===== src/rtl/sub_arbiter.sv =====
// sub_arbiter: round-robin sharing of one 3-lane subtract unit between two requesters,
// with in-order result routing. Define SUB_ARB_STATS_EN to add per-requester grant counters.
module sub_arbiter #(
  parameter int MAX_OUTSTANDING = 8,
  parameter int DATA_WIDTH      = 32
) (
  input  logic                       clk_i,
  input  logic                       rst_ni,
  input  logic [2:0][DATA_WIDTH-1:0] req0_x_i,
  input  logic [2:0][DATA_WIDTH-1:0] req0_y_i,
  input  logic                       req0_empty_i,
  output logic                       req0_rd_en_o,
  input  logic [2:0][DATA_WIDTH-1:0] req1_x_i,
  input  logic [2:0][DATA_WIDTH-1:0] req1_y_i,
  input  logic                       req1_empty_i,
  output logic                       req1_rd_en_o,
  output logic [2:0][DATA_WIDTH-1:0] sub_x_o,
  output logic [2:0][DATA_WIDTH-1:0] sub_y_o,
  output logic                       sub_empty_o,
  input  logic                       sub_rd_en_i,
  input  logic [2:0][DATA_WIDTH-1:0] sub_out_i,
  input  logic                       sub_out_empty_i,
  output logic                       sub_out_rd_en_o,
  output logic [2:0][DATA_WIDTH-1:0] res0_dout_o,
  output logic                       res0_wr_en_o,
  input  logic                       res0_full_i,
  output logic [2:0][DATA_WIDTH-1:0] res1_dout_o,
  output logic                       res1_wr_en_o,
  input  logic                       res1_full_i
`ifdef SUB_ARB_STATS_EN
  ,
  output logic [31:0]                grant_cnt0_o,
  output logic [31:0]                grant_cnt1_o
`endif
);
  localparam int PW = $clog2(MAX_OUTSTANDING);
  localparam int CW = PW + 1;
  typedef enum logic {IDLE, WRITE} state_e;
  state_e                       state_q;
  logic                         last_grant_q, tgt_q;
  logic [CW-1:0]                count_q, count_d;
  logic [PW-1:0]                wr_ptr_q, rd_ptr_q;
  logic [MAX_OUTSTANDING-1:0]   tag_q;
  logic [2:0][DATA_WIDTH-1:0]   res0_dout_q, res1_dout_q;
  logic                         both, sel, accept, pop, head;
  assign both    = !req0_empty_i && !req1_empty_i;
  assign sel     = both ? !last_grant_q : (req0_empty_i && !req1_empty_i);
  // reset is folded in so the unit sees an empty source while rst_ni is low
  assign sub_empty_o  = !rst_ni || (req0_empty_i && req1_empty_i) || count_q == CW'(MAX_OUTSTANDING);
  assign accept       = sub_rd_en_i && !sub_empty_o;
  assign req0_rd_en_o = accept && !sel;
  assign req1_rd_en_o = accept && sel;
  assign sub_x_o      = sel ? req1_x_i : req0_x_i;
  assign sub_y_o      = sel ? req1_y_i : req0_y_i;
  assign head         = tag_q[rd_ptr_q];
  assign pop          = state_q == IDLE && !sub_out_empty_i && count_q != '0;
  assign sub_out_rd_en_o = pop;
  assign res0_wr_en_o = state_q == WRITE && !tgt_q && !res0_full_i;
  assign res1_wr_en_o = state_q == WRITE && tgt_q && !res1_full_i;
  assign res0_dout_o  = res0_dout_q;
  assign res1_dout_o  = res1_dout_q;
  assign count_d      = count_q + CW'(accept) - CW'(pop);
  always_ff @(posedge clk_i or negedge rst_ni) begin
    if (!rst_ni) begin
      state_q      <= IDLE;
      last_grant_q <= 1'b1;
      tgt_q        <= 1'b0;
      count_q      <= '0;
      wr_ptr_q     <= '0;
      rd_ptr_q     <= '0;
      tag_q        <= '0;
      res0_dout_q  <= '0;
      res1_dout_q  <= '0;
    end else begin
      count_q <= count_d;
      if (accept) begin
        tag_q[wr_ptr_q] <= sel;
        wr_ptr_q        <= wr_ptr_q + 1'b1;
        last_grant_q    <= sel;
      end
      if (pop) begin
        rd_ptr_q <= rd_ptr_q + 1'b1;
        tgt_q    <= head;
        state_q  <= WRITE;
        if (head) res1_dout_q <= sub_out_i;
        else      res0_dout_q <= sub_out_i;
      end else if (res0_wr_en_o || res1_wr_en_o) begin
        state_q <= IDLE;
      end
    end
  end
`ifdef SUB_ARB_STATS_EN
  logic [31:0] grant_cnt0_q, grant_cnt1_q;
  assign grant_cnt0_o = grant_cnt0_q;
  assign grant_cnt1_o = grant_cnt1_q;
  always_ff @(posedge clk_i or negedge rst_ni) begin
    if (!rst_ni) begin
      grant_cnt0_q <= '0;
      grant_cnt1_q <= '0;
    end else begin
      grant_cnt0_q <= grant_cnt0_q + 32'(req0_rd_en_o);
      grant_cnt1_q <= grant_cnt1_q + 32'(req1_rd_en_o);
    end
  end
`endif
endmodule


===== config.mk =====
export PLATFORM = ihp-sg13g2
export DESIGN_NAME = sub_arbiter
export DESIGN_NICKNAME = d
export VERILOG_FILES = /design/src/rtl/sub_arbiter.sv
export SDC_FILE = /design/constraint.sdc
export NUM_CORES = 1
export LEC_CHECK = 0
export ABC_AREA = 1
export CAP_MARGIN = 5
export CORE_AREA = 24 24 273 276
export DETAILED_ROUTE_END_ITERATION = 16
export DIE_AREA = 0 0 297 300
export DONT_BUFFER_PORTS = 1
export SLEW_MARGIN = 20
export SYNTH_ARGS = -nofsm -noshare
export SYNTH_HDL_FRONTEND = slang
export SYNTH_SLANG_ARGS = --single-unit

===== constraint.sdc =====
create_clock -name clk_i -period 1.43 [get_ports clk_i]
set_clock_uncertainty 0.1 [all_clocks]
set_input_delay 0.143 -clock clk_i [delete_from_list [all_inputs] [get_ports clk_i]]
set_output_delay 0.143 -clock clk_i [all_outputs]
set_load 0.05 [all_outputs]

==> results.yml <==
yosys:
  syn_inst: 1058
  postSynthAreaPerCell_sq_um: 18.7
  synth_cell_types: 26
  syn-num-nets: 1546
  ys_seq_area_frac: 0.527
  yosys_warnings: 1
  synth-seq-cells: 213
  syn_area_sq_um: 19800
power:
  p_per_area_nw_per_um2: 1050
  switching_power_mw: 12.5
  ir_drop_uv: 9870
  clkPwrFrac: 0.151
  power_frac_seq: 0.561
  cellInternalPower_mw: 19.8
  power_mw: 32.3
  power_frac_comb: 0.289
  swShare: 0.387
  p_leak_nw: 2360
sta:
  max_freq_ghz: 0.563
  drv_fanout: 3
  hold_violations: 74
  max-slew-margin-rel: 0.866
  fin_crit_ns: 1.77
  tns_ns: -47.60
  fin_crit_sh: 1.24
  rsz0062_at_grt: "true"
  worst_pin_slew_ns: 0.337
  hold_ws_ns: -0.119
  finalSetupViolations: 205
  slew_viol_final: 0
  setup_ws_ns: -0.345
detailed_routing:
  initialDrtViolationCount: 1158
  detail-route-antenna-nets: 0
  finalWirelength_mm: 101
  avgRoutedWirePerCell_um: 65.6
  dr.pass1.iters: 5
  drc: 0
  viasPerCell: 7.09
  via_count: 10900
worst_setup_path:
  crit_arrival_ns: 1.53
  rr_worst_depth: 14
  endpoint_kind: "output port"
  crit_top_cell: "buf_8"
  critPathTopFamily: "buffers and inverters"
  crit_type: "reg2out"
  cp_cell_sequence: "o21ai_1 -> buf_2 -> buf_8 -> buf_1 -> buf_8 -> buf_16 -> buf_16 -> mux2_1 -> buf_8 -> buf_8"
  cpMaxStageDelayCell: "dfrbpq_1"
  cp.required_ns: 1.19
  startpoint_type: "flop"
  critPathMaxStageDelay_ns: 0.18
  worst-path-stages: 10
  critPathMaxFanout: 6
  critPathBufInv: 8
floorplanning:
  core.rowCount: 66
  start_util: 0.319
  die_w_um: 297
  fp.dieH_um: 300
  pin_count: 878
  taps: 0
  core_sq_um: 62000
  die_area_sq_um: 89100
global_routing:
  grt_pass1_vias: 10200
  grt_pass1_wl_mm: 123
  grt-ovfl-total: 0
  grt_util_all_layers: 0.135
  grt_max_degree: 216
  antenna_found_initial: 1
outcome:
  status: "complete, but fails checks"
  violations: "negative hold slack, max-fanout violations, negative setup slack"
cts:
  clk_latency_ns: 0.30
  cts_buffer_depth: 3
  root_buffer: "buf_8"
  cts_sinks: 213
  clk_pin_slew_ns: 0.03
  cts_max_level: 2
  cts_tree: "built"
  cts_buffers: 32
min_path:
  hold_class: "in2async"
place:
  io_buffers: 0
  hpwl_mm: 81.5
  placed_cells: 1327
  pre_cts_slack_ns: -0.199
  gp_congestion: 0.795
cells_and_area:
  fin_cells: 1535
  layout_common_cells: "buf_8 (241), dfrbpq_1 (212), mux2_1 (138), nand2_1 (119), inv_1 (111)"
  fin_nets: 2020
  drive_gt1_frac: 0.298
  final_common_cell: "buf_8"
  synthToLayoutAreaGrowth_pct: 56.2
job:
  max_cap_viol_count: 0
==> cell usage after synthesis, drive strengths merged <==
| cell type | instances | area (sq um) |
|---|---|---|
| nor2b | 2 | 18.1 |
| mux2 | 203 | 3680 |
| dfrbpq | 213 | 10400 |
| nand2b | 6 | 59.9 |
| nand2 | 128 | 962 |
| nor3 | 2 | 18.1 |
| xor2 | 3 | 43.5 |
| xnor2 | 6 | 87.1 |
| inv | 114 | 633 |
| o21ai | 107 | 971 |
| a21oi | 89 | 813 |
| nand3 | 16 | 145 |
| nand4 | 2 | 21.8 |
| buf | 68 | 1140 |
| nor2 | 97 | 729 |
| a21o | 2 | 25.4 |
==> layer usage <==
metal | GRT usage | vias to the layer above | wire (um)
Metal1 | - | 4624 | -
Metal2 | 0.290 | 5579 | 45400
Metal3 | 0.239 | 639 | 48600
Metal4 | 0.0132 | 44 | 5470
Metal5 | 0.00398 | - | 1240
==> timing repair <==
item | in CTS | in global routing
hold buffers | 99 | 7
cloned | 0 | 0
hold endpoints to repair | 277 | 2
pin swaps | 2 | 1
resized for setup | 159 | 149
setup buffers | 34 | 46
endpoints found under the setup margin | 229 | 344
==> through the flow <==
stage                util  cell area (sq um)
floorplan               -              19800
global placement    0.400              24800
detailed placement  0.400              24800
CTS                 0.470              29200
global route        0.498              30900
finish              0.498              30900
==> kinds of logic (layout without fill, tap and decap cells) <==
kind of cell    count (synthesis)  count (layout)  synth area share
mux                           203             203             0.186
flops                         213             213             0.527
other cells                     0               3                 0
simple gates                  253             253            0.0987
xor+xnor                        9               9           0.00660
compound gates                198             198            0.0914
buf+inv                       182             656            0.0899
==> final cells by class <==
class,count,area [sq um]
inverter,114,633
timing repair buffer,508,10700
multi-input combinational,663,7710
antenna,3,16.3
clock buffer,34,1410
sequential,213,10400
fill,3147,31100
==> final timing paths <==
path / slack, ns / start / to
max: -0.34 / last_grant_q / sub_y_o[12]
min: -0.12 / rst_ni / res1_dout_o[13]
max reg2reg: -0.14 / rd_ptr_q[0] / rd_ptr_q[2]
min reg2reg: 0.19 / tag_q[2] / tag_q[2]
max in group asynchronous: 0.18 / rst_ni / res1_dout_o[86]
min in group clk_i: 0.04 / sub_out_empty_i / rd_ptr_q[1]
==> power by group through the flow <==
stage / combinational (mW) / clock [mW] / sequential [mW]
after floorplan: 5.19 / 0 / 17.0
after global placement: 7.33 / 0 / 18.1
after detailed placement: 7.64 / 0 / 18.1
after CTS: 8.26 / 4.86 / 18.1
after global routing: 9.87 / 5.12 / 18.3
final: 9.32 / 4.88 / 18.1
==> registers in the layout, indices dropped and copies added (netlist names) <==
name,cells
res0_dout_o,96
res1_dout_o,96
tag_q,8
count_q,4
rd_ptr_q,3
wr_ptr_q,3
last_grant_q,1
state_q,1
tgt_q,1
Note: power is estimated with default switching activity, not from simulation.
